--- src/rtl/rv32imc_types.sv ---
// Shared RV32IMC front-end types: instruction-queue entry layout and constants.
package rv32imc_types;

  localparam int unsigned XLEN = 32;

  // Canonical NOP (addi x0, x0, 0) presented whenever no instruction is valid.
  localparam logic [XLEN-1:0] NOP_INST = 32'h0000_0013;

  typedef enum logic [1:0] {
    IQ_EMPTY   = 2'd0,
    IQ_PENDING = 2'd1,
    IQ_READY   = 2'd2
  } iq_state_e;

  typedef struct packed {
    iq_state_e       state;
    logic [XLEN-1:0] pc;
    logic [XLEN-1:0] pc_next;
    logic [XLEN-1:0] inst;
  } iq_entry_t;

endpackage

--- src/rtl/inst_queue.sv ---
// Instruction queue between fetch and decode: tracks in-order imem reads,
// kills responses belonging to a flushed stream, and bypasses a response
// straight to decode when it answers the head entry.
module inst_queue
  import rv32imc_types::*;
#(
  parameter int unsigned DEPTH           = 4,
  parameter int unsigned MAX_OUTSTANDING = 2
) (
  input  logic        clk,
  input  logic        rst,
  input  logic        i_flush,
  input  logic        id_stall,
  input  logic        i_fetch_issue,
  input  logic [31:0] i_pc,
  input  logic [31:0] i_pc_next,
  input  logic [31:0] imem_rdata,
  input  logic        imem_resp,
  output logic        o_fetch_ok,
  output logic        o_valid,
  output logic [31:0] o_inst,
  output logic [31:0] o_pc,
  output logic [31:0] o_pc_next,
  output logic        o_empty,
  output logic        o_full,
  output logic        o_imem_stall
);

  localparam int unsigned IW = $clog2(DEPTH);
  localparam int unsigned PW = IW + 1;
  localparam int unsigned CW = $clog2(MAX_OUTSTANDING + 1);

  iq_entry_t     entries [DEPTH];
  logic [PW-1:0] rd_ptr;
  logic [PW-1:0] wr_ptr;
  logic [CW-1:0] pending_cnt;
  logic [CW-1:0] kill_cnt;

  logic [IW-1:0] rd_idx;
  logic [IW-1:0] wr_idx;
  logic [IW-1:0] fill_idx;
  logic [PW-1:0] occupancy;
  logic [CW:0]   outstanding;
  iq_entry_t     head;
  logic          empty;
  logic          full;
  logic          kill_zero;
  logic          fill;
  logic          kill_resp;
  logic          head_pending;
  logic          head_ready;
  logic          bypass;
  logic          pop;

  // Pending entries are always the youngest ones, so the oldest pending
  // entry sits pending_cnt slots behind the write pointer.
  assign rd_idx    = rd_ptr[IW-1:0];
  assign wr_idx    = wr_ptr[IW-1:0];
  assign fill_idx  = wr_ptr[IW-1:0] - IW'(pending_cnt);
  assign occupancy = wr_ptr - rd_ptr;
  assign empty     = (rd_ptr == wr_ptr);
  assign full      = (rd_ptr[PW-1] != wr_ptr[PW-1]) && (rd_idx == wr_idx);
  assign head      = entries[rd_idx];

  assign kill_zero    = (kill_cnt == '0);
  assign fill         = imem_resp && kill_zero;
  assign kill_resp    = imem_resp && !kill_zero;
  assign head_pending = !empty && (head.state == IQ_PENDING);
  assign head_ready   = !empty && (head.state == IQ_READY);
  assign bypass       = head_pending && fill;

  assign o_valid   = !i_flush && (head_ready || bypass);
  assign pop       = o_valid && !id_stall;
  assign o_inst    = o_valid ? (head_ready ? head.inst : imem_rdata) : NOP_INST;
  assign o_pc      = o_valid ? head.pc      : 32'h0;
  assign o_pc_next = o_valid ? head.pc_next : 32'h0;

  // Killed reads still occupy the memory pipeline, so they count against the limit.
  assign outstanding  = {1'b0, pending_cnt} + {1'b0, kill_cnt};
  assign o_fetch_ok   = (occupancy < PW'(DEPTH)) && (outstanding < (CW+1)'(MAX_OUTSTANDING));
  assign o_empty      = empty;
  assign o_full       = full;
  assign o_imem_stall = (head_pending && !imem_resp) || (empty && !kill_zero);

  // Queue storage, pointers and read-tracking counters.
  always_ff @(posedge clk) begin
    if (rst) begin
      rd_ptr      <= '0;
      wr_ptr      <= '0;
      pending_cnt <= '0;
      kill_cnt    <= '0;
      for (int i = 0; i < DEPTH; i++) entries[i].state <= IQ_EMPTY;
    end else if (i_flush) begin
      // Every read still pending becomes a kill; a response this cycle retires one.
      kill_cnt <= kill_cnt + pending_cnt - CW'(imem_resp);
      rd_ptr   <= '0;
      for (int i = 0; i < DEPTH; i++) entries[i].state <= IQ_EMPTY;
      if (i_fetch_issue) begin
        entries[0]  <= '{state: IQ_PENDING, pc: i_pc, pc_next: i_pc_next, inst: NOP_INST};
        wr_ptr      <= PW'(1);
        pending_cnt <= CW'(1);
      end else begin
        wr_ptr      <= '0;
        pending_cnt <= '0;
      end
    end else begin
      if (i_fetch_issue) begin
        entries[wr_idx] <= '{state: IQ_PENDING, pc: i_pc, pc_next: i_pc_next, inst: NOP_INST};
      end
      if (fill) begin
        entries[fill_idx].state <= IQ_READY;
        entries[fill_idx].inst  <= imem_rdata;
      end
      if (pop) entries[rd_idx].state <= IQ_EMPTY;
      if (kill_resp) kill_cnt <= kill_cnt - CW'(1);
      pending_cnt <= pending_cnt + CW'(i_fetch_issue) - CW'(fill);
      wr_ptr      <= wr_ptr + PW'(i_fetch_issue);
      rd_ptr      <= rd_ptr + PW'(pop);
    end
  end

  // Fetch must respect back-pressure, and every response must belong to a read.
  a_issue_allowed: assert property (@(posedge clk) disable iff (rst)
    i_fetch_issue |-> o_fetch_ok);
  a_resp_expected: assert property (@(posedge clk) disable iff (rst)
    imem_resp |-> (pending_cnt != '0 || kill_cnt != '0));

endmodule

--- config.mk ---
export PLATFORM = asap7
export DESIGN_NAME = inst_queue
export DESIGN_NICKNAME = d
export VERILOG_FILES = /design/src/rtl/rv32imc_types.sv /design/src/rtl/inst_queue.sv
export SDC_FILE = /design/constraint.sdc
export NUM_CORES = 1
export LEC_CHECK = 0
export BUFFER_PORTS_ARGS = -buffer_cell BUFx2_ASAP7_75t_R
export CORE_ASPECT_RATIO = 1.25
export CORE_MARGIN = 2
export CORE_UTILIZATION = 54
export CORNER = TC
export CTS_CLUSTER_SIZE = 40
export DETAILED_ROUTE_END_ITERATION = 10
export PLACE_DENSITY = 0.78
export REMOVE_ABC_BUFFERS = 1
export SYNTH_ARGS = -nofsm -noshare
export SYNTH_HDL_FRONTEND = slang
export SYNTH_SLANG_ARGS = --single-unit
export TNS_END_PERCENT = 20
--- constraint.sdc ---
# times in ps, capacitances in fF
create_clock -name clk -period 285 [get_ports clk]
set_input_delay 14.25 -clock clk [delete_from_list [all_inputs] [get_ports clk]]
set_output_delay 14.25 -clock clk [all_outputs]
set_load 5 [all_outputs]
==> results of run 1 <==
layout make-up:
type | count | area [um^2] | share of cell area [%]
multi-input cells | 1401 | 139 | 39.7
repair buffers | 745 | 69.2 | 19.8
well taps | 186 | 5.42 | 1.55
clock buffers | 32 | 8.30 | 2.38
clock inverters | 5 | 0.671 | 0.192
inverters | 217 | 9.64 | 2.76
flip-flops and latches | 402 | 117 | 33.6
cell usage after synthesis:
cell        n  area (um^2)
DFFHQNx1  402          117
OR2x2       7        0.612
OA22x2      1        0.146
BUFx2     184         13.4
AND2x2     75         6.56
AO21x1    268         23.4
AO32x1     29         3.38
NAND3x1     2        0.321
INVx2       1       0.0583
NAND2x2     1        0.146
OR4x1       9        0.919
OR3x1      47         4.11
XNOR2x2     9         1.44
AO221x1     1        0.146
NOR2x1    196         17.1
OA21x2    196         20.0
AO33x2      1        0.146
NAND2x1   200         17.5
AOI21x1     5        0.583
MAJx2       1        0.131
BUFx6f      4        0.583
AO211x2     2        0.467
OA211x2   229         26.7
AND3x1     18         1.57
INVx1     216         9.45
OAI21x1    90         10.5
AOI211x1    1        0.175
BUFx3       7        0.612
XOR2x2      6        0.962
AOI22x1     1        0.146
AND4x1      6        0.612
registers in the layout, indices dropped and copies added (netlist names):
signal and flops:
entries 392, rd_ptr 3, kill_cnt 2, pending_cnt 2, wr_ptr 3
power by group through the flow:
stage                     Sequential (mW)  Clock (mW)  Combinational, mW
after global routing                 2.50        1.25               1.19
after floorplan                      2.53           0              0.883
after detailed placement             2.55           0              0.995
after CTS                            2.49        1.20               1.12
after global placement               2.54           0              0.977
final                                2.49        1.20               1.14
through the flow:
| step | power (mW) | setup WS (ps) | std cells | area, um^2 |
|---|---|---|---|---|
| 2_1_floorplan | 3.41 | -1736 | 2020 | 265 |
| 3_3_place_gp | 3.52 | -92.7 | 2533 | 299 |
| 3_5_place_dp | 3.54 | -98.8 | 2533 | 299 |
| 4_1_cts | 4.81 | -174 | 2980 | 346 |
| 5_1_grt | 4.95 | -205 | 2988 | 349 |
| 6_report | 4.82 | -251 | 2988 | 349 |
cell families after synthesis:
group           after synthesis  synth area share, %
compound gates              824                 30.7
xor+xnor                     15                0.862
fa+ha+maj                     1               0.0470
buf+inv                     412                 8.64
flops                       402                 42.0
simple gates                561                 17.7
metal layers:
layer  vias to the layer above  wire length [um]  track usage (%)
M7                           -                 0                0
M6                           0                 0                0
M5                           2               171             1.86
M4                         151               755             2.59
M3                        1435              3440             23.8
M2                       11900              2360             23.8
M1                        8608                 -                -
worst reg2reg max path, stage by stage (launching register included):
cell	delay, ps
DFFHQNx3	78
BUFx6f	25
NAND2x1	9
OA211x2	39
OR2x2	27
AO33x2	44
NAND2x2	21
INVx5	20
BUFx6f	33
AOI22x1	20
final timing paths:
| kind | start | endpoint | slack [ps] | depth (start not counted) |
|---|---|---|---|---|
| hold / removal | imem_rdata[31] | entries[2][31] | 4 | 5 |
| hold reg to reg | entries[2][64] | entries[2][64] | 65 | 2 |
| setup reg to reg | rd_ptr[1] | entries[0][97] | -45 | 9 |
| setup / recovery | rd_ptr[1] | o_inst[3] | -251 | 7 |
repair_timing:
action	4_1_cts	5_1_grt
endpoints found under the hold margin	398	6
gates cloned	3	4
pin swaps	35	16
endpoints found under the setup margin	236	335
setup buffers	4	1
resized for setup	262	68
hold buffers	403	3
==> results.json, run 1 <==
{
  "internal-power_mw": 3.56,
  "wl_per_cell_um": 2.25,
  "hold_viol": 0,
  "htree_levels": 1,
  "dieWidth_um": 24.3,
  "cp_slowest_cell": "DFFHQNx3",
  "first_pass_iters": 4,
  "cts_tree": "done",
  "final-max-slew-violation-count": 23,
  "yosysWarnings": 1,
  "start_util_pct": 54.9,
  "finalSetupTns_ps": -21774,
  "die-area_um2": 716,
  "status": "complete, but fails checks",
  "drt-initial-drc-count": 470,
  "violations": "max-slew violations, negative setup slack",
  "endpoint_kind": "primary output",
  "path_clk_slew_ps": 21,
  "p_leak_nw": 365,
  "fin_crit_ps": 536,
  "p_per_area_mw_per_mm2": 13800,
  "rsz0062_at_grt": "yes",
  "drtAntennaViolNets": 0,
  "cpLargestDelayFamily": "compound AO/OA/AOI/OAI gates",
  "grt_pass1_vias": 20502,
  "cts_made_buffers": 21,
  "grtUsageTotal_pct": 10.8,
  "cp_max_fo": 93,
  "crit_path_start_kind": "register",
  "hold_class": "primary input to register",
  "cap_viol_max_count": 0,
  "skew_ps": 11.1,
  "layout.cells.most_common": "BUFx2",
  "diodes": 0,
  "arrival_ps": 522,
  "fin_nets": 2890,
  "peakVddDrop_v": 0.00665,
  "pwr-share-clk_pct": 24.8,
  "switchingPower_mw": 1.26,
  "combPwrFrac_pct": 23.5,
  "coreArea_um2": 508,
  "fmax_ghz": 1.86,
  "pin_count": 203,
  "ys_seq_elements": 402,
  "synthDistinctLibCells": 31,
  "fill_cells": 2296,
  "cpPeakStageDelay_ps": 84,
  "final_core_util_pct": 68.7,
  "clk_path_buf_depth": 3,
  "drt_drc_violations_left": 0,
  "path_class": "register to primary output",
  "syn_area_per_cell_um2": 0.126,
  "slew_headroom_pct": -5.28,
  "yosysSeqAreaShare_pct": 42.0,
  "vias": 22096,
  "drive_above_1_share_pct": 47.4,
  "switching_share_pct": 26.2,
  "cts_sinks": 402,
  "cts-root-buf": "BUFx8",
  "critPathRequiredTime_ps": 271,
  "syn_inst": 2215,
  "seq_power_share_pct": 51.6,
  "hpwl_um": 4120,
  "syn_area_um2": 279,
  "fin_crit_sh_pct": 188,
  "setup_viol": 256,
  "die_h_um": 29.4,
  "wirelength_um": 6720,
  "rows": 93,
  "final_cell_mix": "BUFx2, DFFHQNx1, AO21x1",
  "gp_congestion": 0.568,
  "clk_latency_ps": 92,
  "crit_chain": "BUFx3 > BUFx3 > BUFx10 > OA211x2 > OR3x1 > OA211x2 > BUFx6f",
  "viasPerCell": 7.39,
  "tightestPinTransition_ps": 337,
  "grt_max_degree": 141,
  "fin_hold_ws_ps": 4.09,
  "area_growth_syn_to_layout_pct": 25.1,
  "grt_pass1_wl_um": 10500,
  "critPathBufInv": 4,
  "grt_overflow": 0,
  "fin_ws_ps": -251,
  "io_buffers": 202
}
(Power assumes the default switching activity.)
==> run 2, diff against run 1 <==
Settings changed: CELL_PAD_IN_SITES_DETAIL_PLACEMENT set to 1, CELL_PAD_IN_SITES_GLOBAL_PLACEMENT set to 1, CORE_UTILIZATION 54 to 43, PLACE_DENSITY 0.78 to unset, PLACE_DENSITY_LB_ADDON set to 0.1.
==> results.json, run 2 (synthesis results as in run 1) <==
{
  "die_h_um": 32.5,
  "rsz0062_at_grt": "yes",
  "htree_levels": 1,
  "p_per_area_mw_per_mm2": 13900,
  "crit_path_start_kind": "register",
  "design_area_um2": 350,
  "rows": 104,
  "grt_pass1_vias": 21014,
  "crit_chain": "BUFx3 > BUFx10 > OA211x2 > OR3x1 > OA211x2 > BUFx4f",
  "fin_hold_ws_ps": 3.67,
  "path_class": "register to primary output",
  "seq_power_share_pct": 51.0,
  "grt_overflow": 0,
  "grtUsageTotal_pct": 9.82,
  "top_regs": "entries x392, rd_ptr x3, wr_ptr x3",
  "m3WireLength_um": 3720,
  "grt_max_degree": 130,
  "detailed_place.area_um2": 301,
  "cap_viol_max_count": 0,
  "skew_ps": 10.4,
  "pin_count": 203,
  "gp_congestion": 0.566,
  "cp_slowest_cell": "DFFHQNx3",
  "endpoint_kind": "primary output",
  "fin_crit_ps": 466,
  "combPwrFrac_pct": 22.9,
  "largest_reg_flops": 392,
  "viasPerCell": 7.30,
  "fill_cells": 4517,
  "final_core_util_pct": 54.9,
  "wirelength_um": 7430,
  "setup_viol": 201,
  "hold_class": "primary input to register",
  "first_pass_iters": 4,
  "io_buffers": 202,
  "drtAntennaViolNets": 0,
  "pre_cts_ws_ps": -88.0,
  "cts_tree": "done",
  "start_util_pct": 43.7,
  "cts-root-buf": "BUFx8",
  "top_register": "entries",
  "p_leak_nw": 368,
  "fin_crit_sh_pct": 163,
  "fmax_ghz": 2.15,
  "pwr-share-clk_pct": 26.1,
  "hold_viol": 0,
  "cts_sinks": 402,
  "wl_per_cell_um": 2.48,
  "drt_drc_violations_left": 0,
  "die-area_um2": 870,
  "grt_pass1_wl_um": 11300,
  "area_growth_syn_to_layout_pct": 25.4,
  "clk_path_buf_depth": 3,
  "coreArea_um2": 638,
  "diodes": 0,
  "critPathRequiredTime_ps": 271,
  "p_total_mw": 4.88,
  "violations": "negative setup slack",
  "fin_ws_ps": -181,
  "wl_m4_um": 547,
  "fin_cells": 2999,
  "drt-initial-drc-count": 427,
  "cp_max_fo": 129,
  "path_clk_slew_ps": 18,
  "dieWidth_um": 26.8,
  "status": "complete, but fails checks",
  "tightestPinTransition_ps": 285,
  "finalSetupTns_ps": -18198,
  "arrival_ps": 452,
  "critPathBufInv": 3,
  "layout.cells.most_common": "BUFx2",
  "slew_headroom_pct": 10.9,
  "clk_latency_ps": 95,
  "peakVddDrop_v": 0.00608,
  "hpwl_um": 4730,
  "final-max-slew-violation-count": 0,
  "switching_share_pct": 25.9,
  "internal-power_mw": 3.62,
  "final_cell_mix": "BUFx2, DFFHQNx1, AO21x1",
  "m2_length_um": 2980,
  "cp_common_cell": "OA211x2",
  "vias": 21907,
  "switchingPower_mw": 1.26,
  "cpPeakStageDelay_ps": 74,
  "cts_made_buffers": 22,
  "cpLargestDelayFamily": "compound AO/OA/AOI/OAI gates",
  "fin_nets": 2878,
  "drive_above_1_share_pct": 47.1,
  "dp_cells": 2564
}
run 2: per-layer routing:
| metal | track usage [%] | share of wire [%] | vias up |
|---|---|---|---|
| M4 | 2.17 | 7.4 | 153 |
| M7 | 0 | 0 | - |
| M2 | 22.3 | 40 | 12225 |
| M3 | 21.0 | 50 | 939 |
| M5 | 1.82 | 2.5 | 4 |
| M1 | - | - | 8586 |
| M6 | 0 | 0 | 0 |
run 2: area by class of cell:
cell class / instances / area [um^2] / share of cell area (%)
clock inverter: 2 / 0.175 / 0.0500
timing repair buffer: 732 / 69.2 / 19.7
sequential: 402 / 117 / 33.5
inverter: 217 / 9.62 / 2.75
tap: 208 / 6.07 / 1.73
clock buffer: 37 / 9.39 / 2.68
multi-input combinational: 1401 / 139 / 39.6
run 2: what timing repair did:
action / in CTS / in global routing
cloned: 0 / 4
setup buffers: 2 / 1
pin swaps: 7 / 14
hold buffers: 389 / 0
endpoints found under the hold margin: 400 / 0
gates resized for setup: 291 / 56
setup endpoints to repair: 258 / 296
run 2: worst register-to-register path: cells and delay by family, from the launching register on:
| family | cells | stage delay [ps] |
|---|---|---|
| buffers and inverters | 4 | 92 |
| AND/OR/NAND/NOR | 3 | 56 |
| AO/OA/AOI/OAI | 3 | 96 |
| flip-flops | 1 | 68 |
run 2: path summary, 6_finish.rpt:
kind | start | to | slack (ps) | depth (start not counted)
setup / recovery | rd_ptr[1] | o_inst[22] | -181 | 6
hold / removal | imem_rdata[2] | entries[3][2] | 4 | 5
setup reg to reg | rd_ptr[1] | entries[0][97] | -39 | 10
hold reg to reg | entries[2][66] | entries[2][66] | 65 | 2
run 2: power groups by stage:
stage                     sequential [mW]  combinational, mW  clock [mW]
after floorplan                      2.53              0.883           0
after global routing                 2.51               1.18        1.33
after CTS                            2.49               1.11        1.29
after global placement               2.54              0.986           0
final                                2.49               1.12        1.27
after detailed placement             2.55               1.00           0
==> run 3, diff against run 2 <==
Settings changed: BUFFER_PORTS_ARGS -buffer_cell BUFx2_ASAP7_75t_R to -buffer_cell BUFx4_ASAP7_75t_R.
Clock period 285 ps to 390 ps, I/O delays scaled along.
==> results.json, run 3 (synthesis results as in run 1) <==
{
  "crit_chain": "BUFx6f > NAND2x1 > OA211x2 > OR2x2 > AO33x2 > NAND2x2 > INVx4 > BUFx12f > BUFx6f > OA21x2 > BUFx4",
  "combPwrFrac_pct": 23.9,
  "dp_cells": 2486,
  "hold_class": "primary input to register",
  "fin_cells": 2933,
  "top_register": "entries",
  "path_class": "register to primary output",
  "final-max-slew-violation-count": 0,
  "fmax_ghz": 2.15,
  "cts_tree": "done",
  "fin_crit_ps": 466,
  "hold_viol": 0,
  "critPathRequiredTime_ps": 371,
  "cp_slowest_cell": "DFFHQNx3",
  "wl_per_cell_um": 2.49,
  "slew_headroom_pct": 5.40,
  "fin_ws_ps": -76.2,
  "cp_common_cell": "BUFx6f",
  "grt_max_degree": 182,
  "final_cell_mix": "DFFHQNx1, BUFx2, AO21x1",
  "drive_above_1_share_pct": 45.5,
  "endpoint_kind": "primary output",
  "wirelength_um": 7310,
  "cts-root-buf": "BUFx8",
  "diodes": 0,
  "top_regs": "entries x392, rd_ptr x3, wr_ptr x3",
  "cts_made_buffers": 23,
  "status": "complete, but fails checks",
  "io_buffers": 202,
  "grt_overflow": 0,
  "pin_count": 203,
  "clk_path_buf_depth": 3,
  "rsz0062_at_grt": "yes",
  "cap_viol_max_count": 0,
  "gp_congestion": 0.550,
  "internal-power_mw": 2.68,
  "clk_latency_ps": 94,
  "grt_pass1_wl_um": 11100,
  "skew_ps": 9.90,
  "fin_crit_sh_pct": 120,
  "cpLargestDelayFamily": "buffers and inverters",
  "arrival_ps": 447,
  "design_area_um2": 344,
  "die_h_um": 32.5,
  "pwr-share-clk_pct": 25.8,
  "crit_path_start_kind": "register",
  "area_growth_syn_to_layout_pct": 23.1,
  "htree_levels": 1,
  "hpwl_um": 4190,
  "cp_max_fo": 13,
  "switchingPower_mw": 0.938,
  "detailed_place.area_um2": 298,
  "rows": 104,
  "dieWidth_um": 26.8,
  "path_clk_slew_ps": 18,
  "coreArea_um2": 638,
  "drt-initial-drc-count": 434,
  "peakVddDrop_v": 0.00507,
  "cpPeakStageDelay_ps": 70,
  "finalSetupTns_ps": -6151,
  "setup_viol": 98,
  "cts_sinks": 402,
  "vias": 21690,
  "critPathBufInv": 5,
  "p_per_area_mw_per_mm2": 10500,
  "largest_reg_flops": 392,
  "layout.cells.most_common": "DFFHQNx1",
  "die-area_um2": 870,
  "first_pass_iters": 4,
  "fin_nets": 2812,
  "start_util_pct": 43.7,
  "grt_pass1_vias": 20943,
  "drtAntennaViolNets": 0,
  "tightestPinTransition_ps": 303,
  "violations": "negative setup slack",
  "viasPerCell": 7.40,
  "switching_share_pct": 25.9,
  "grtUsageTotal_pct": 9.66,
  "p_leak_nw": 350,
  "drt_drc_violations_left": 0,
  "seq_power_share_pct": 50.3,
  "fill_cells": 4454
}
run 3: cell count changes in the layout (fill, tap and decap cells not counted), sizes merged:
| cell | delta |
|---|---|
| BUF | -70 |
| INV | +4 |
run 3: area by class of cell:
cell class                 count  area, um^2  share of cell area, %
clock buffer                  34        9.13                   2.65
clock inverter                 6       0.481                  0.140
inverter                     217        9.58                   2.79
multi-input combinational   1401         138                   40.2
sequential                   402         117                   34.1
tap                          208        6.07                   1.76
timing repair buffer         665        62.9                   18.3
run 3: worst register-to-register path, delay by kind of cell (launching register included):
family,cells,stage delay (ps)
buffers and inverters,3,93
AND/OR/NAND/NOR,2,78
flip-flops,1,58
AO/OA/AOI/OAI,2,133
run 3: stage by stage:
stage / hold WS (ps) / setup slack, ps / utilization, % / power, mW
6_report: 6.28 / -76.2 / 53.9 / 3.62
5_1_grt: 2.17 / -88.2 / 53.9 / 3.72
2_1_floorplan: 14.2 / -1636 / - / 2.49
3_5_place_dp: 49.7 / 12.8 / 46.7 / 2.59
3_3_place_gp: 49.4 / 15.6 / 46.7 / 2.57
4_1_cts: 0.224 / -79.5 / 53.6 / 3.63
run 3: power groups by stage:
stage               registers (mW)  clock network, mW  logic (mW)
global placement              1.86                  0       0.717
detailed placement            1.86                  0       0.730
global route                  1.83              0.978       0.911
finish                        1.82              0.933       0.865
CTS                           1.82              0.946       0.860
floorplan                     1.85                  0       0.645
run 3: path summary, 6_finish.rpt:
check                               startpoint             end  slack, ps  depth (start not counted)
worst min-delay path                 imem_resp     kill_cnt[0]          6                          5
worst min register to register  entries[2][62]  entries[2][62]         65                          2
worst max-delay path                 rd_ptr[1]   o_pc_next[21]        -76                         11
worst max register to register       wr_ptr[0]   entries[3][6]         16                          7
run 3: repair_timing:
action / in CTS / in global routing
endpoints found under the setup margin: 99 / 99
setup buffers: 0 / 1
endpoints found under the hold margin: 397 / 0
resized for setup: 169 / 6
hold buffers: 398 / 0
gates cloned: 4 / 3
pin swaps: 21 / 4
run 3: per-layer routing:
metal | GRT usage, % | routed length (um) | up-vias | share of wire, %
M1 | - | - | 8453 | -
M2 | 21.9 | 2910 | 12152 | 40
M3 | 20.9 | 3700 | 938 | 51
M4 | 2.00 | 521 | 147 | 7.1
M5 | 1.72 | 178 | 0 | 2.4
M6 | 0 | 0 | 0 | 0
M7 | 0 | 0 | - | 0
